===== src/rtl/mem_load_readback.sv =====
// mem_load_readback: writes an incoming word stream to memory from START_ADDR, then
// reads it back in bursts through a 2-deep FIFO onto a backpressured output stream.
module mem_load_readback #(
   parameter int DATA_WIDTH = 32,
   parameter int ADDR_WIDTH = 32,
   parameter logic [ADDR_WIDTH-1:0] START_ADDR = 32'h80020000,
   parameter int COUNT_WIDTH = 18
) (
   input  logic                   clock,
   input  logic                   reset_n,
   input  logic                   start,
   input  logic [1:0]             burst_size,
   input  logic                   in_valid,
   output logic                   in_ready,
   input  logic [DATA_WIDTH-1:0]  in_data,
   input  logic                   in_last,
   output logic [ADDR_WIDTH-1:0]  mem_address,
   output logic [DATA_WIDTH-1:0]  mem_data_in,
   output logic [1:0]             mem_access_size,
   output logic                   mem_rw,
   output logic                   mem_enable,
   input  logic                   mem_busy,
   input  logic [DATA_WIDTH-1:0]  mem_data_out,
   output logic                   out_valid,
   input  logic                   out_ready,
   output logic [DATA_WIDTH-1:0]  out_data,
   output logic                   done,
   output logic [COUNT_WIDTH-1:0] words_loaded
);
   typedef enum logic [1:0] {IDLE, LOAD, READ, DONE} state_t;
   localparam logic [COUNT_WIDTH-1:0] MAX = '1;
   state_t state, state_nx;
   logic [1:0] bsize, cur_code;
   logic [ADDR_WIDTH-1:0] addr;
   logic [COUNT_WIDTH-1:0] count, rd_left;
   logic [4:0] beat_left, blen;
   logic inflight, wr_ptr, rd_ptr;
   logic [1:0] fifo_count;
   logic [DATA_WIDTH-1:0] fifo [2];
   logic wr_acc, rd_acc, last_acc, new_burst, burst_ok, push, pop, drained;
   always_comb begin
      blen = bsize == 2'd0 ? 5'd1 : bsize == 2'd1 ? 5'd4 : bsize == 2'd2 ? 5'd8 : 5'd16;
      burst_ok = rd_left >= COUNT_WIDTH'(blen);
      new_burst = beat_left == 5'd0;
      in_ready = state == LOAD && !mem_busy && count != MAX;
      wr_acc = in_valid && in_ready;
      last_acc = wr_acc && (in_last || count == MAX - 1'b1);
      mem_enable = wr_acc || (state == READ && rd_left != '0 && (fifo_count + {1'b0, inflight}) < 2'd2);
      rd_acc = state == READ && mem_enable && !mem_busy;
      mem_rw = state == READ;
      // a burst only opens when enough words remain; the tail goes out as single beats
      mem_access_size = state != READ ? 2'd0 : !new_burst ? cur_code : burst_ok ? bsize : 2'd0;
      mem_data_in = state == LOAD ? in_data : '0;
      mem_address = addr;
      push = inflight;
      out_valid = fifo_count != 2'd0;
      pop = out_valid && out_ready;
      // when empty, the slot behind rd_ptr still holds the last word handed out
      out_data = fifo[out_valid ? rd_ptr : ~rd_ptr];
      drained = rd_left == '0 && !inflight && fifo_count == 2'd0;
      done = state == DONE;
      words_loaded = count;
      state_nx = state;
      case (state)
         IDLE: state_nx = start ? LOAD : IDLE;
         LOAD: state_nx = last_acc ? READ : LOAD;
         READ: state_nx = drained ? DONE : READ;
         DONE: state_nx = IDLE;
         default: state_nx = IDLE;
      endcase
   end
   always_ff @(posedge clock or negedge reset_n)
      if (!reset_n) state <= IDLE;
      else state <= state_nx;
   always_ff @(posedge clock or negedge reset_n) begin
      if (!reset_n) begin
         bsize <= '0;
         cur_code <= '0;
         addr <= '0;
         count <= '0;
         rd_left <= '0;
         beat_left <= '0;
         inflight <= 1'b0;
         wr_ptr <= 1'b0;
         rd_ptr <= 1'b0;
         fifo_count <= '0;
         fifo[0] <= '0;
         fifo[1] <= '0;
      end else begin
         if (state == IDLE && start) begin
            bsize <= burst_size;
            addr <= START_ADDR;
            count <= '0;
            beat_left <= '0;
         end
         if (wr_acc) begin
            addr <= last_acc ? START_ADDR : addr + ADDR_WIDTH'(4);
            count <= count + 1'b1;
            if (last_acc) rd_left <= count + 1'b1;
         end
         if (rd_acc) begin
            addr <= addr + ADDR_WIDTH'(4);
            rd_left <= rd_left - 1'b1;
            if (new_burst) begin
               cur_code <= burst_ok ? bsize : 2'd0;
               beat_left <= burst_ok ? blen - 5'd1 : 5'd0;
            end else beat_left <= beat_left - 5'd1;
         end
         inflight <= rd_acc;
         if (push) begin
            fifo[wr_ptr] <= mem_data_out;
            wr_ptr <= ~wr_ptr;
         end
         if (pop) rd_ptr <= ~rd_ptr;
         fifo_count <= fifo_count + {1'b0, push} - {1'b0, pop};
      end
   end
endmodule


===== config.mk =====
export PLATFORM = asap7
export DESIGN_NAME = mem_load_readback
export DESIGN_NICKNAME = d
export VERILOG_FILES = /design/src/rtl/mem_load_readback.sv
export SDC_FILE = /design/constraint.sdc
export NUM_CORES = 1
export LEC_CHECK = 0
export BUFFER_PORTS_ARGS = -buffer_cell BUFx2_ASAP7_75t_R
export CORE_ASPECT_RATIO = 1.5
export CORE_MARGIN = 0.75
export CORE_UTILIZATION = 60
export CORNER = BC
export CTS_CLUSTER_SIZE = 30
export DETAILED_ROUTE_END_ITERATION = 8
export PLACE_DENSITY_LB_ADDON = 0.12
export SLEW_MARGIN = 5
export SYNTH_ARGS = -nofsm -noshare
export SYNTH_HDL_FRONTEND = slang
export SYNTH_SLANG_ARGS = --single-unit

===== constraint.sdc =====
# times in ps, capacitances in fF
create_clock -name clock -period 600 [get_ports clock]
set_input_delay 150 -clock clock [delete_from_list [all_inputs] [get_ports clock]]
set_output_delay 150 -clock clock [all_outputs]
set_load 1 [all_outputs]

===== asap7_excerpts/config.mk =====
# Some lines of asap7/config.mk
# The design's config.mk overrides what is set with ?=.
export DONT_USE_CELLS          = *x1p*_ASAP7* *xp*_ASAP7*
export DONT_USE_CELLS          += SDF* ICG*
export PLACE_DENSITY ?= 0.60
export MIN_ROUTING_LAYER       ?= M2
export MIN_CLK_ROUTING_LAYER   ?= M4
export MAX_ROUTING_LAYER       ?= M7

===== asap7_excerpts/tech.lef =====
# Some lines of asap7/lef/asap7_tech_1x_201209.lef
LAYER M2
  TYPE ROUTING ;
  DIRECTION HORIZONTAL ;
  WIDTH 0.018 ;
  PITCH 0.045 0.036 ;
END M2
LAYER M3
  TYPE ROUTING ;
  DIRECTION VERTICAL ;
  PITCH 0.036 ;
  WIDTH 0.018 ;
END M3
LAYER M4
  TYPE ROUTING ;
  DIRECTION HORIZONTAL ;
  PITCH 0.048 ;
  WIDTH 0.024 ;
END M4
LAYER M5
  TYPE ROUTING ;
  DIRECTION VERTICAL ;
  PITCH 0.048 ;
  WIDTH 0.024 ;
END M5
LAYER M6
  TYPE ROUTING ;
  DIRECTION HORIZONTAL ;
  PITCH 0.064 ;
  WIDTH 0.032 ;
END M6
LAYER M7
  TYPE ROUTING ;
  DIRECTION VERTICAL ;
  PITCH 0.064 ;
  WIDTH 0.032 ;
  TYPE ROUTING ;
  DIRECTION VERTICAL ;
END M7
# Some lines of asap7/lef/asap7sc7p5t_28_R_1x_220121a.lef
SITE asap7sc7p5t
  CLASS CORE ;
  SIZE 0.054 BY 0.270 ;
END asap7sc7p5t

===== asap7_excerpts/setRC.tcl =====
# Some lines of asap7/setRC.tcl
# Resistance in kohm and capacitance in fF, per um of wire. Final timing uses extracted values instead.
set_layer_rc -layer M2 -resistance 4.62311E-02 -capacitance 1.84542E-01
set_layer_rc -layer M3 -resistance 3.63251E-02 -capacitance 1.53955E-01
set_layer_rc -layer M4 -resistance 2.03083E-02 -capacitance 1.89434E-01
set_layer_rc -layer M5 -resistance 1.93005E-02 -capacitance 1.71593E-01
set_layer_rc -layer M6 -resistance 1.18619E-02 -capacitance 1.76146E-01
set_layer_rc -layer M7 -resistance 1.25311E-02 -capacitance 1.47030E-01
set_wire_rc -signal -resistance 3.23151E-02 -capacitance 1.73323E-01
set_wire_rc -clock -resistance 5.13971E-02 -capacitance 1.44549E-01

===== asap7_excerpts/cells.lib =====
/* An excerpt, not the whole library; the values are those that the flow read. It holds, for a
   selection of cell families, the type with the most total area after synthesis of the first run.
   Some cells of the worst setup path after synthesis of the first run are included. Delay tables
   are given for some arcs of that path. Of an arc's conditions, only those that set its delay on
   the path are kept. Further tables are examples, with their first few index points only. All files
   have the units and conditions of the first. Other cells, attributes and tables are omitted. */
/* asap7/lib/NLDM/asap7sc7p5t_AO_RVT_FF_nldm_211120.lib.gz */
library (asap7sc7p5t_AO_RVT_FF_nldm_211120) {
  delay_model : table_lookup;
  capacitive_load_unit (1,ff);
  leakage_power_unit : "1pW";
  time_unit : "1ps";
  voltage_unit : "1V";
  nom_temperature : 0;
  nom_voltage : 0.77;
  operating_conditions (PVT_0P77V_0C) {
    process : 1;
    temperature : 0;
    voltage : 0.77;
  }
  power_lut_template (power_template_7x7_x1) {
    variable_1 : input_transition_time;
    variable_2 : total_output_net_capacitance;
  }
  cell (AO21x1_ASAP7_75t_R) {
    area : 0.08748;
    leakage_power () {
      value : 82.0151;
    }
    pin (Y) {
      direction : output;
      function : "(A1 * A2) + (B)";
      max_capacitance : 46.08;
      internal_power () {
        related_pin : "B";
        when : "(!A1 * !A2)";
        rise_power (power_template_7x7_x1) {
          index_1 ("5, 10, 20");
          index_2 ("0.72, 1.44, 2.88");
          values ( \
            "0.124563, 0.130423, 0.135505", \
            "0.118582, 0.123404, 0.128664", \
            "0.11508, 0.119451, 0.125006" \
          );
        }
      }
    }
    pin (A1) {
      direction : input;
      capacitance : 0.620008;
    }
    pin (A2) {
      direction : input;
      capacitance : 0.634173;
    }
    pin (B) {
      direction : input;
      capacitance : 0.634463;
    }
  }
}
/* asap7/lib/NLDM/asap7sc7p5t_INVBUF_RVT_FF_nldm_220122.lib.gz */
library (asap7sc7p5t_INVBUF_RVT_FF_nldm_211120) {
  lu_table_template (delay_template_7x7_x1) {
    variable_1 : input_net_transition;
    variable_2 : total_output_net_capacitance;
  }
  cell (BUFx6f_ASAP7_75t_R) {
    area : 0.1458;
    pin (Y) {
      direction : output;
      function : "A";
      max_capacitance : 184.32;
      timing () {
        related_pin : "A";
        timing_sense : positive_unate;
        timing_type : combinational;
        cell_fall (delay_template_7x7_x1) {
          index_1 ("5, 10, 20, 40, 80, 160, 320");
          index_2 ("2.88, 5.76, 11.52, 23.04, 46.08, 92.16, 184.32");
          values ( \
            "11.6621, 13.293, 16.0337, 20.8956, 30.1405, 48.369, 84.7359", \
            "13.3651, 14.9841, 17.745, 22.5971, 31.841, 50.0699, 86.4332", \
            "16.4406, 18.0847, 20.795, 25.6444, 34.9128, 53.1437, 89.5148", \
            "20.8547, 22.59, 25.426, 30.38, 39.6808, 57.9089, 94.2168", \
            "27.0463, 28.9333, 31.9833, 37.1106, 46.4456, 64.7215, 101.006", \
            "35.7222, 37.8226, 41.1084, 46.4533, 55.8543, 74.0139, 110.301", \
            "48.2373, 50.5824, 54.2681, 60.1279, 69.7688, 87.9994, 124.265" \
          );
        }
      }
    }
    pin (A) {
      direction : input;
      capacitance : 1.33316;
    }
  }
}
/* asap7/lib/NLDM/asap7sc7p5t_OA_RVT_FF_nldm_211120.lib.gz */
library (asap7sc7p5t_OA_RVT_FF_nldm_211120) {
  lu_table_template (delay_template_7x7_x1) {
    variable_1 : input_net_transition;
    variable_2 : total_output_net_capacitance;
  }
  cell (OAI21x1_ASAP7_75t_R) {
    area : 0.11664;
    pin (Y) {
      direction : output;
      function : "(!A1 * !A2) + (!B)";
      max_capacitance : 46.08;
      timing () {
        related_pin : "B";
        timing_sense : negative_unate;
        timing_type : combinational;
        when : "(!A1 * A2)";
        cell_fall (delay_template_7x7_x1) {
          index_1 ("5, 10, 20, 40, 80, 160, 320");
          index_2 ("0.72, 1.44, 2.88, 5.76, 11.52, 23.04, 46.08");
          values ( \
            "6.41503, 7.94793, 10.8912, 16.7177, 28.2227, 51.147, 97.0031", \
            "7.78411, 9.36725, 12.2977, 18.1639, 29.6751, 52.5956, 98.4508", \
            "9.66994, 11.7389, 15.2334, 21.1872, 32.652, 55.5896, 101.466", \
            "12.1052, 14.8063, 19.3571, 26.8192, 38.8282, 61.7045, 107.501", \
            "15.1958, 18.5703, 24.6103, 34.2527, 49.8587, 74.4561, 119.809", \
            "19.0765, 23.6156, 31.3625, 44.044, 64.2325, 95.8091, 145.462", \
            "23.9002, 29.6323, 39.6863, 56.1053, 82.5741, 124.173, 187.561" \
          );
        }
      }
    }
    pin (A1) {
      direction : input;
      capacitance : 1.23921;
    }
    pin (A2) {
      direction : input;
      capacitance : 1.07892;
    }
    pin (B) {
      direction : input;
      capacitance : 1.37889;
    }
  }
}
/* asap7/lib/NLDM/asap7sc7p5t_SIMPLE_RVT_FF_nldm_211120.lib.gz */
library (asap7sc7p5t_SIMPLE_RVT_FF_nldm_250407) {
  lu_table_template (delay_template_7x7) {
    variable_1 : input_net_transition;
    variable_2 : total_output_net_capacitance;
  }
  cell (AND2x2_ASAP7_75t_R) {
    area : 0.08748;
    cell_leakage_power : 91.3895;
    leakage_power () {
      value : 91.3895;
    }
    pin (Y) {
      direction : output;
      function : "(A * B)";
      max_capacitance : 92.16;
    }
    pin (A) {
      direction : input;
      capacitance : 0.565527;
    }
    pin (B) {
      direction : input;
      capacitance : 0.577011;
    }
  }
  cell (NAND2x1_ASAP7_75t_R) {
    area : 0.08748;
    pin (Y) {
      direction : output;
      function : "(!A) + (!B)";
      max_capacitance : 46.08;
      timing () {
        related_pin : "A";
        timing_sense : negative_unate;
        timing_type : combinational;
        cell_rise (delay_template_7x7) {
          index_1 ("5, 10, 20, 40, 80, 160, 320");
          index_2 ("0.72, 1.44, 2.88, 5.76, 11.52, 23.04, 46.08");
          values ( \
            "7.75494, 9.7572, 13.6493, 21.2951, 36.4812, 66.7706, 127.311", \
            "9.39398, 11.4082, 15.3268, 23.0008, 38.2052, 68.507, 129.047", \
            "12.2943, 14.6909, 18.764, 26.4519, 41.6977, 72.0438, 132.584", \
            "16.4925, 19.5726, 24.8797, 33.49, 48.736, 79.0879, 139.679", \
            "22.6271, 26.6672, 33.6571, 44.9163, 62.784, 93.2773, 153.858", \
            "31.9254, 37.2873, 46.4897, 61.2265, 84.8613, 121.191, 182.38", \
            "47.13, 54.009, 65.6682, 85.2453, 116.418, 164.373, 238.201" \
          );
        }
      }
    }
    pin (A) {
      direction : input;
      capacitance : 1.07898;
    }
    pin (B) {
      direction : input;
      capacitance : 1.08055;
    }
  }
  cell (NOR2x1_ASAP7_75t_R) {
    area : 0.08748;
    cell_leakage_power : 45.8729;
    leakage_power () {
      value : 45.8729;
    }
    pin (Y) {
      direction : output;
      function : "(!A * !B)";
      max_capacitance : 46.08;
    }
    pin (A) {
      direction : input;
      capacitance : 1.08944;
    }
    pin (B) {
      direction : input;
      capacitance : 1.10419;
    }
  }
}
/* asap7/lib/NLDM/asap7sc7p5t_SEQ_RVT_FF_nldm_220123.lib */
library (asap7sc7p5t_SEQ_RVT_FF_nldm_220123) {
  power_lut_template (passive_power_template_7x1) {
    variable_1 : input_transition_time;
  }
  cell (DFFASRHQNx1_ASAP7_75t_R) {
    area : 0.37908;
    leakage_power () {
      value : 190.671;
    }
    pin (QN) {
      direction : output;
      function : "IQN";
      max_capacitance : 46.08;
    }
    pin (CLK) {
      direction : input;
      capacitance : 0.503152;
      internal_power () {
        when : "(!D * !RESETN * !SETN * !QN)";
        rise_power (passive_power_template_7x1) {
          index_1 ("5, 10, 20");
          values ( \
            "0.3345, 0.32966, 0.324972" \
          );
        }
      }
    }
    pin (D) {
      direction : input;
      capacitance : 0.623429;
    }
    pin (RESETN) {
      direction : input;
      capacitance : 0.802909;
    }
    pin (SETN) {
      direction : input;
      capacitance : 1.16446;
    }
    ff (IQN,IQNN) {
      clear : "!SETN";
      clocked_on : "CLK";
      next_state : "!D";
      preset : "!RESETN";
    }
  }
}

# Cells and area after synthesis of the first run, for the excerpt's cell types
# synth_cells_by_type
cell,n,area_um2
DFFASRHQNx1,146,55.346
AO21x1,109,9.535
NOR2x1,84,7.348
AND2x2,48,4.199
OAI21x1,26,3.033
NAND2x1,23,2.012
BUFx6f,7,1.021
types not in the excerpt (33),412,38.550
total,855,121.043

# Cell delays on the worst setup path before layout of the first run
# No wires, ideal clock.
# synth_launch
path_kind,input to output
input_arrival_ps,150.0
# synth_path_arcs
cell,arc,edges,input_slew_ps,load_fF,arc_delay_ps,t_out_ps
INVx1,A to Y,fall to rise,0.0,1.06,4.5,154.5
AND4x1,C to Y,rise to rise,7.1,2.45,27.8,182.3
OAI21x1,B to Y,rise to fall,21.2,1.98,13.3,195.6
BUFx6f,A to Y,fall to fall,16.5,7.99,18.1,213.7
BUFx2,A to Y,fall to fall,10.4,11.66,28.3,241.9
NAND2x1,A to Y,fall to rise,31.5,1.00,15.8,257.7
# synth_path_end
arrival_time_ps,257.7
t_required_ps,450.0
slack_ps,192.3

==> results.cfg, run 1 <==
[sta]
setup_viol = 0
final.period_utilization_pct = 73.23
worst_pin_slew_ps = 222.5
finalHoldViolations = 0
clock-skew-final_ps = 5.661
finalSetupTns_ps = 0
rsz0062_at_grt = false
max-slew-margin-rel_pct = 30.47
report.final.slew_viol_count = 0
period_minus_slack_ps = 439.4
max_freq_ghz = 2.276

[grt]
overflow = 0
track_usage_pct = 12.50
grt_max_degree = 77
grt_pass1_wl_um = 4012
first_global_vias = 8703

[drt]
wl_per_cell_um = 1.910
vias = 9077
post-route-drc-count = 0
postRouteAntennaNets = 0
drt_wl_total_um = 2479
drtIter0Drc = 237
dr.pass1.iters = 4
viasPerCell = 6.993

[cts]
clk_latency_ps = 64
post-cts-setup-buffers = 0
clk_pin_slew_ps = 12
cts-root-buf = BUFx4
clock_sinks = 146
cts.path.max_buffers = 2
cts_tree = done
numCtsBuffers = 17
cts.repair.resized = 0
cts_hold_buf = 0
cts_htree_levels = 4

[finish]
finalNonFillerCells = 1298
num-nets-final = 1231
final_layout_size_suffix_gt1_share_pct = 31.03
antenna_cells = 0
syn_to_final_growth_pct = 20.15
nFillCells = 1107

[pwr]
ir_drop_mv = 4.170
p_per_area_mw_per_mm2 = 12300
p_leak_nw = 71.11

[synth]
ys_warn_count = 1
netlist_area_um2 = 121.0
synth-seq-cells = 146
synthCells = 855
yosysUniqueCellTypes = 40
synth_ff_type = DFFASRHQNx1
synth.area.top_cells = DFFASRHQNx1, AO21x1, NOR2x1, AOI21x1, AND2x2
synthTopCellsByCount = DFFASRHQNx1, AO21x1, NOR2x1
ys_seq_area_share_pct = 45.72
yosysTopAreaCellShare_pct = 45.72
synth.most_common_cell = DFFASRHQNx1
syn_avg_cell_area_um2 = 0.1416
synth_top_area_cell = DFFASRHQNx1
async_flop_share_pct = 100.0

[placed_design]
port_buffers = 191
place_inst = 1267
routabilityCongestion = 0.5759
dp_hpwl_um = 1738

[floorplan]
rows = 64
die_width_um = 13.10
dieArea_um2 = 247.5
core-area_um2 = 199.7
start_util_pct = 60.62
die_h_um = 18.90
ioPinCount = 194

[critical_path]
crit_path_cell_trace = NAND2x1 > XNOR2x2 > NAND2x1 > OA21x2 > BUFx2
critPathKind = flop to output pin
cpPeakStageDelay_ps = 66
path_max_fanout = 32
cp-end-kind = output pin
worstPathRequired_ps = 450
slowest_stage = XNOR2x2
cp-start-kind = flop
arrival_ps = 289
crit_top_cell = NAND2x1

[worst_hold_path]
holdCritPathClass = flop to flop

[job]
maxCapViolCount = 0

[outcome]
status = completed
==> flip-flops by register name, summed over array words and instances, names as in the netlist <==
signal        flops
fifo             64
inflight          1
rd_left          18
mem_address      30
rd_ptr            1
words_loaded     18
beat_left         5
bsize             2
state             2
fifo_count        2
cur_code          2
wr_ptr            1
==> final cells by class <==
type / count / area (µm²) / area share, %
clock buffer: 20 / 3.849 / 2.647
multi-input combinational: 573 / 57.45 / 39.50
timing repair buffer: 193 / 14.17 / 9.744
clock inverter: 11 / 0.9477 / 0.6516
sequential: 146 / 55.35 / 38.06
tap: 128 / 3.732 / 2.566
tie: 148 / 6.474 / 4.451
inverter: 79 / 3.470 / 2.386
==> worst max-delay path, delay by kind of cell, from the launching register on <==
kind | cells | cell delay, ps
AO/OA/AOI/OAI | 1 | 18
XOR/XNOR | 1 | 66
AND/OR/NAND/NOR | 2 | 50
flip-flops | 1 | 64
buffers and inverters | 1 | 14
==> where the power goes <==
| group | internal, mW | switching [mW] | total, mW | leakage, nW |
|---|---|---|---|---|
| combinational | 0.453 | 0.390 | 0.843 | 51.1 |
| clock | 0.189 | 0.153 | 0.342 | 4.33 |
| sequential | 0.468 | 0.135 | 0.603 | 15.7 |
| total | 1.11 | 0.678 | 1.79 | 71.1 |
==> metal layers <==
layer  vias to the layer above  wire [µm]  global-route usage, %
M1                        3393          -                      -
M2                        4937        814                  26.13
M3                         589       1340                  27.22
M4                         158        218                  3.408
M5                           0        106                  4.206
M6                           0          0                      0
M7                           -          0                      0
==> cells by family after synthesis <==
group	after synthesis	share of synthesized area [%]
compound gates	262	23.14
xor+xnor	17	2.252
buf+inv	134	6.842
flops	146	45.72
other cells	2	0.07227
simple gates	294	21.97
==> path summary, 6_finish.rpt <==
| check | cells past startpoint | start | end | slack, ps |
|---|---|---|---|---|
| min in group asynchronous | 1 | reset_n | fifo[14] | 103 |
| max in group asynchronous | 2 | reset_n | rd_left[12] | 388 |
| worst min register to register | 1 | cur_code[1] | cur_code[1] | 42 |
| worst max-delay path | 5 | fifo_count[1] | out_data[0] | 161 |
| worst max register to register | 7 | state[0] | mem_address[26] | 206 |
| worst min-delay path | 1 | cur_code[1] | cur_code[1] | 42 |
==> stage by stage <==
stage / hold WS (ps) / cell area, µm² / util (%) / total power, mW / setup WS, ps
finish: 41.77 / 145.4 / 72.83 / 1.788 / 160.6
global route: 42.97 / 145.4 / 72.83 / 1.852 / 147.7
CTS: 41.39 / 145.4 / 72.83 / 1.792 / 157.2
detailed placement: 40.85 / 140.6 / 70.43 / 1.450 / 210.4
global placement: 41.04 / 140.6 / 70.43 / 1.443 / 212.4
floorplan: 39.67 / 127.4 / - / 1.256 / 192.3
==> placed cells by master (no fill, tap or decap), types with 9 or more instances in the layout <==
| cell | n |
|---|---|
| OA21x2 | 39 |
| AND3x1 | 48 |
| OR4x1 | 13 |
| DFFASRHQNx1 | 146 |
| BUFx10 | 16 |
| NOR2x1 | 82 |
| TIEHIx1 | 146 |
| AO21x1 | 109 |
| OAI21x1 | 26 |
| OR2x2 | 13 |
| XNOR2x2 | 13 |
| NAND2x1 | 23 |
| OR3x1 | 34 |
| BUFx2 | 191 |
| AND4x1 | 15 |
| INVx1 | 78 |
| AO32x1 | 9 |
| AOI21x1 | 44 |
| AND2x2 | 48 |
No activity file was read; power rests on OpenSTA's default activity.
==> run 2, diff against run 1 <==
CORE_UTILIZATION = 51   (was 60)
clock period = 360 ps   (was 600 ps; I/O delays follow)
==> run 2 against run 1 <==
Global-route usage fell by 1.7 points. Sequential cell count unchanged. Clock skew shrank 1.2 ps. Clock-buffer cell count is 1 lower. Highest routed layer unchanged.
==> results.cfg, run 2 (synthesis gave the netlist of run 1 again) <==
[drt]
wl_per_cell_um = 1.885
postRouteAntennaNets = 0
drtIter0Drc = 187
drt_wl_total_um = 2502
dr.pass1.iters = 4
viasPerCell = 6.799
vias = 9022
post-route-drc-count = 0

[critical_path]
arrival_ps = 258
cp-end-kind = output pin
path_max_fanout = 6
cp-start-kind = flop
worstPathRequired_ps = 270
critPathKind = flop to output pin

[finish]
final_cell_mix = BUFx2, DFFASRHQNx1, TIEHIx1
top_register = fifo
syn_to_final_growth_pct = 22.12
largest_reg_flops = 64
num-nets-final = 1249
seq_area_um2 = 55.35
final_common_cell = BUFx2
final_layout_size_suffix_gt1_share_pct = 32.13
post-route-util_pct = 63.33
nFillCells = 1290
multi_input_area_um2 = 57.68
final_area_um2 = 147.8
antenna_cells = 0

[pwr]
p_total_mw = 3.010
ir_drop_mv = 6.168
p_per_area_mw_per_mm2 = 20360
p_leak_nw = 73.57

[placed_design]
post_dp_cell_area_um2 = 142.4
port_buffers = 191
dp_hpwl_um = 1817
routabilityCongestion = 0.5778
dpl_worst_slack_ps = 48.75

[sta]
period_minus_slack_ps = 347.8
rsz0062_at_grt = false
final.period_utilization_pct = 96.60
finalHoldViolations = 0
max_freq_ghz = 2.876
max-slew-margin-rel_pct = 58.91
clock-skew-final_ps = 4.488
setup_viol = 0
finalSetupTns_ps = 0
worst_pin_slew_ps = 131.5
report.final.slew_viol_count = 0
layout_setup_ws_ps = 12.25

[cts]
cts_tree = done
numCtsBuffers = 17
cts.path.max_buffers = 2
clock_sinks = 146
clk_latency_ps = 64
cts-root-buf = BUFx4
cts_htree_levels = 4
cts_hold_buf = 0
clk_pin_slew_ps = 13

[outcome]
status = completed

[floorplan]
die_width_um = 14.08
ioPinCount = 194
die_h_um = 20.37
start_util_pct = 51.86
rows = 69
core-area_um2 = 233.4
dieArea_um2 = 286.7

[grt]
grt_use_m3_pct = 22.49
m4_usage_pct = 2.698
overflow = 0
grt_max_degree = 51
grt_pass1_wl_um = 4033
m2_usage_pct = 23.86
busiest_layer = M2
track_usage_pct = 10.83
first_global_vias = 8435

[job]
maxCapViolCount = 0

[worst_hold_path]
holdCritPathClass = input pin to asynchronous set/reset pin
==> run 2: changes by cell type in the layout (fill, tap and decap cells not counted), sizes merged <==
cell	delta
INV	+2
XOR2	+1
BUF	+16
==> run 2: layout make-up <==
type | count | share of cell area, %
flip-flops and latches | 146 | 37.44
inverters | 79 | 2.348
tie cells | 148 | 4.380
clock inverters | 13 | 0.8187
multi-input cells | 574 | 39.02
clock buffers | 19 | 2.555
well taps | 138 | 2.722
repair buffers | 210 | 10.71
==> run 2: final timing paths <==
kind | from | end | slack (ps) | cells after the start
min in group clock | mem_data_out[16] | fifo[48] | 40 | 2
hold reg to reg | cur_code[1] | cur_code[1] | 42 | 1
setup / recovery | rd_left[8] | mem_access_size[1] | 12 | 7
setup reg to reg | fifo_count[0] | mem_address[26] | 35 | 8
hold / removal | reset_n | words_loaded[12] | 39 | 1
max in group asynchronous | reset_n | fifo[3] | 229 | 2
==> run 2: through the flow <==
step | cells | hold WS [ps]
2_1_floorplan | 1001 | 39.67
3_3_place_gp | 1292 | 41.04
3_5_place_dp | 1292 | 41.31
4_1_cts | 1326 | 38.07
5_1_grt | 1327 | 37.28
6_report | 1327 | 39.15
==> run 2: routing by layer <==
metal,wire length [µm],vias to the layer above
M7,0,-
M6,0,0
M5,138,0
M4,192,163
M3,1292,496
M2,879,4933
M1,-,3430
==> run 2: what timing repair did <==
| item | CTS | global route |
|---|---|---|
| setup endpoints to repair | 30 | 14 |
| setup buffers | 1 | 1 |
| pin swaps | 1 | 0 |
| resized for setup | 1 | 0 |
| gates cloned | 1 | 0 |
==> run 2: worst max-delay path, cell delays in order, from the launching register on <==
cell	delay, ps
DFFASRHQNx1	54
AND4x1	30
AND3x1	29
AND2x2	17
OR3x1	20
OAI21x1	13
AND2x2	16
BUFx2	14
==> run 2: power by group <==
| group | internal [mW] | switching, mW | total (mW) |
|---|---|---|---|
| clock network | 0.317 | 0.270 | 0.588 |
| registers | 0.780 | 0.210 | 0.990 |
| logic | 0.762 | 0.671 | 1.43 |
==> run 3, diff against run 2 <==
SETUP_SLACK_MARGIN = 15.0   (was not set)
==> run 3 against run 2 <==
Register-to-register slack hardly changed. First-iteration DRC count is 12% higher. Hold slack worse by 0.20 ps. Total power increased by 0.86%. Via count increased by 0.65%. Wire length rose by 1.1%. Critical path depth shrank 2. Utilization up 0.49 points. Clock skew down 0.40 ps. Critical endpoint is now mem_enable. Largest power group unchanged.
==> results.cfg, run 3 (synthesis gave the netlist of run 1 again) <==
[cts]
cts.path.max_buffers = 2
cts_htree_levels = 4
numCtsBuffers = 17
clock_sinks = 146
cts_tree = done
clk_pin_slew_ps = 13
clk_latency_ps = 64
cts_hold_buf = 0
cts-root-buf = BUFx4

[grt]
busiest_layer = M2
overflow = 0
grt_pass1_wl_um = 4056
track_usage_pct = 10.90
grt_max_degree = 51
m4_usage_pct = 2.698
grt_use_m3_pct = 22.64
first_global_vias = 8465
m2_usage_pct = 24.04

[sta]
final.period_utilization_pct = 93.36
worst_pin_slew_ps = 130.1
clock-skew-final_ps = 4.092
finalHoldViolations = 0
layout_setup_ws_ps = 23.91
rsz0062_at_grt = false
period_minus_slack_ps = 336.1
finalSetupTns_ps = 0
max_freq_ghz = 2.975
report.final.slew_viol_count = 0
holdWs_ps = 38.95
max-slew-margin-rel_pct = 59.35
setup_viol = 0

[critical_path]
arrival_ps = 246
worstPathRequired_ps = 270
rr_worst_depth = 8
cp-end-kind = output pin
path_max_fanout = 5
cp-start-kind = flop
critPathKind = flop to output pin

[pwr]
p_per_area_mw_per_mm2 = 20380
ir_drop_mv = 6.228
intPower_mw = 1.878
sw_frac_of_total_pct = 38.14
seqPwrFrac_pct = 32.5
power.switching_mw = 1.158
p_leak_nw = 75.13
p_total_mw = 3.036
combPwrFrac_pct = 48.2
power.share.clock_pct = 19.3

[drt]
viasPerCell = 6.787
postRouteAntennaNets = 0
drt_wl_total_um = 2530
drtIter0Drc = 209
vias = 9081
wl_per_cell_um = 1.891
dr.pass1.iters = 4
post-route-drc-count = 0

[finish]
largest_reg_flops = 64
final_common_cell = BUFx2
num-nets-final = 1260
syn_to_final_growth_pct = 23.05
final_layout_size_suffix_gt1_share_pct = 33.00
antenna_cells = 0
nFillCells = 1285
final_cell_mix = BUFx2, DFFASRHQNx1, TIEHIx1
post-route-util_pct = 63.82
finalNonFillerCells = 1338
top_register = fifo
final_area_um2 = 148.9

[floorplan]
ioPinCount = 194
start_util_pct = 51.86
core-area_um2 = 233.4
dieArea_um2 = 286.7
die_h_um = 20.37
die_width_um = 14.08
rows = 69

[placed_design]
place_inst = 1292
post_dp_cell_area_um2 = 142.4
dpl_worst_slack_ps = 48.75
routabilityCongestion = 0.5778
port_buffers = 191
dp_hpwl_um = 1817

[outcome]
status = completed

[worst_hold_path]
holdPathStages = 2
holdCritPathClass = input pin to flop

[job]
maxCapViolCount = 0
==> run 3: timing repair <==
item                       in CTS  in global routing
setup buffers                   8                  5
pin swaps                       3                  1
resized for setup               3                  3
setup endpoints to repair      34                  8
gates cloned                    1                  0
==> run 3: power groups by stage <==
stage          Sequential (mW)  Combinational [mW]  Clock, mW
2_1_floorplan            0.969                1.12          0
3_3_place_gp             0.997                1.43          0
3_5_place_dp              1.00                1.43          0
4_1_cts                  0.989                1.45      0.594
5_1_grt                   1.00                1.53      0.614
6_report                 0.987                1.46      0.587
==> run 3: critical path, cell delays in order (launching register included) <==
cell and delay (ps):
DFFASRHQNx1 53, OR5x1 41, OR4x1 40, OAI21x1 21, NAND2x1 10, BUFx2 15
==> run 3: worst paths after layout <==
| path | start | slack [ps] | endpoint |
|---|---|---|---|
| max in group asynchronous | reset_n | 232 | fifo[10] |
| worst max register to register | fifo_count[1] | 36 | mem_address[26] |
| min in group asynchronous | reset_n | 39 | words_loaded[12] |
| worst min-delay path | mem_data_out[16] | 39 | fifo[48] |
| worst max-delay path | words_loaded[12] | 24 | mem_enable |
| worst min register to register | cur_code[1] | 42 | cur_code[1] |
==> run 3: area by class of cell <==
type | count | area [µm²] | area share [%]
Tap cell | 138 | 4.024 | 2.702
Inverter | 79 | 3.470 | 2.330
Timing Repair Buffer | 221 | 16.83 | 11.30
Clock inverter | 13 | 1.210 | 0.8125
Multi-Input combinational cell | 574 | 57.82 | 38.82
Sequential cell | 146 | 55.35 | 37.16
Tie cell | 148 | 6.474 | 4.346
Clock buffer | 19 | 3.776 | 2.535
==> run 3: metal layers <==
metal	vias to the layer above	routed length, µm
M1	3452	-
M2	4952	880
M3	518	1314
M4	159	199
M5	0	136
M6	0	0
M7	-	0
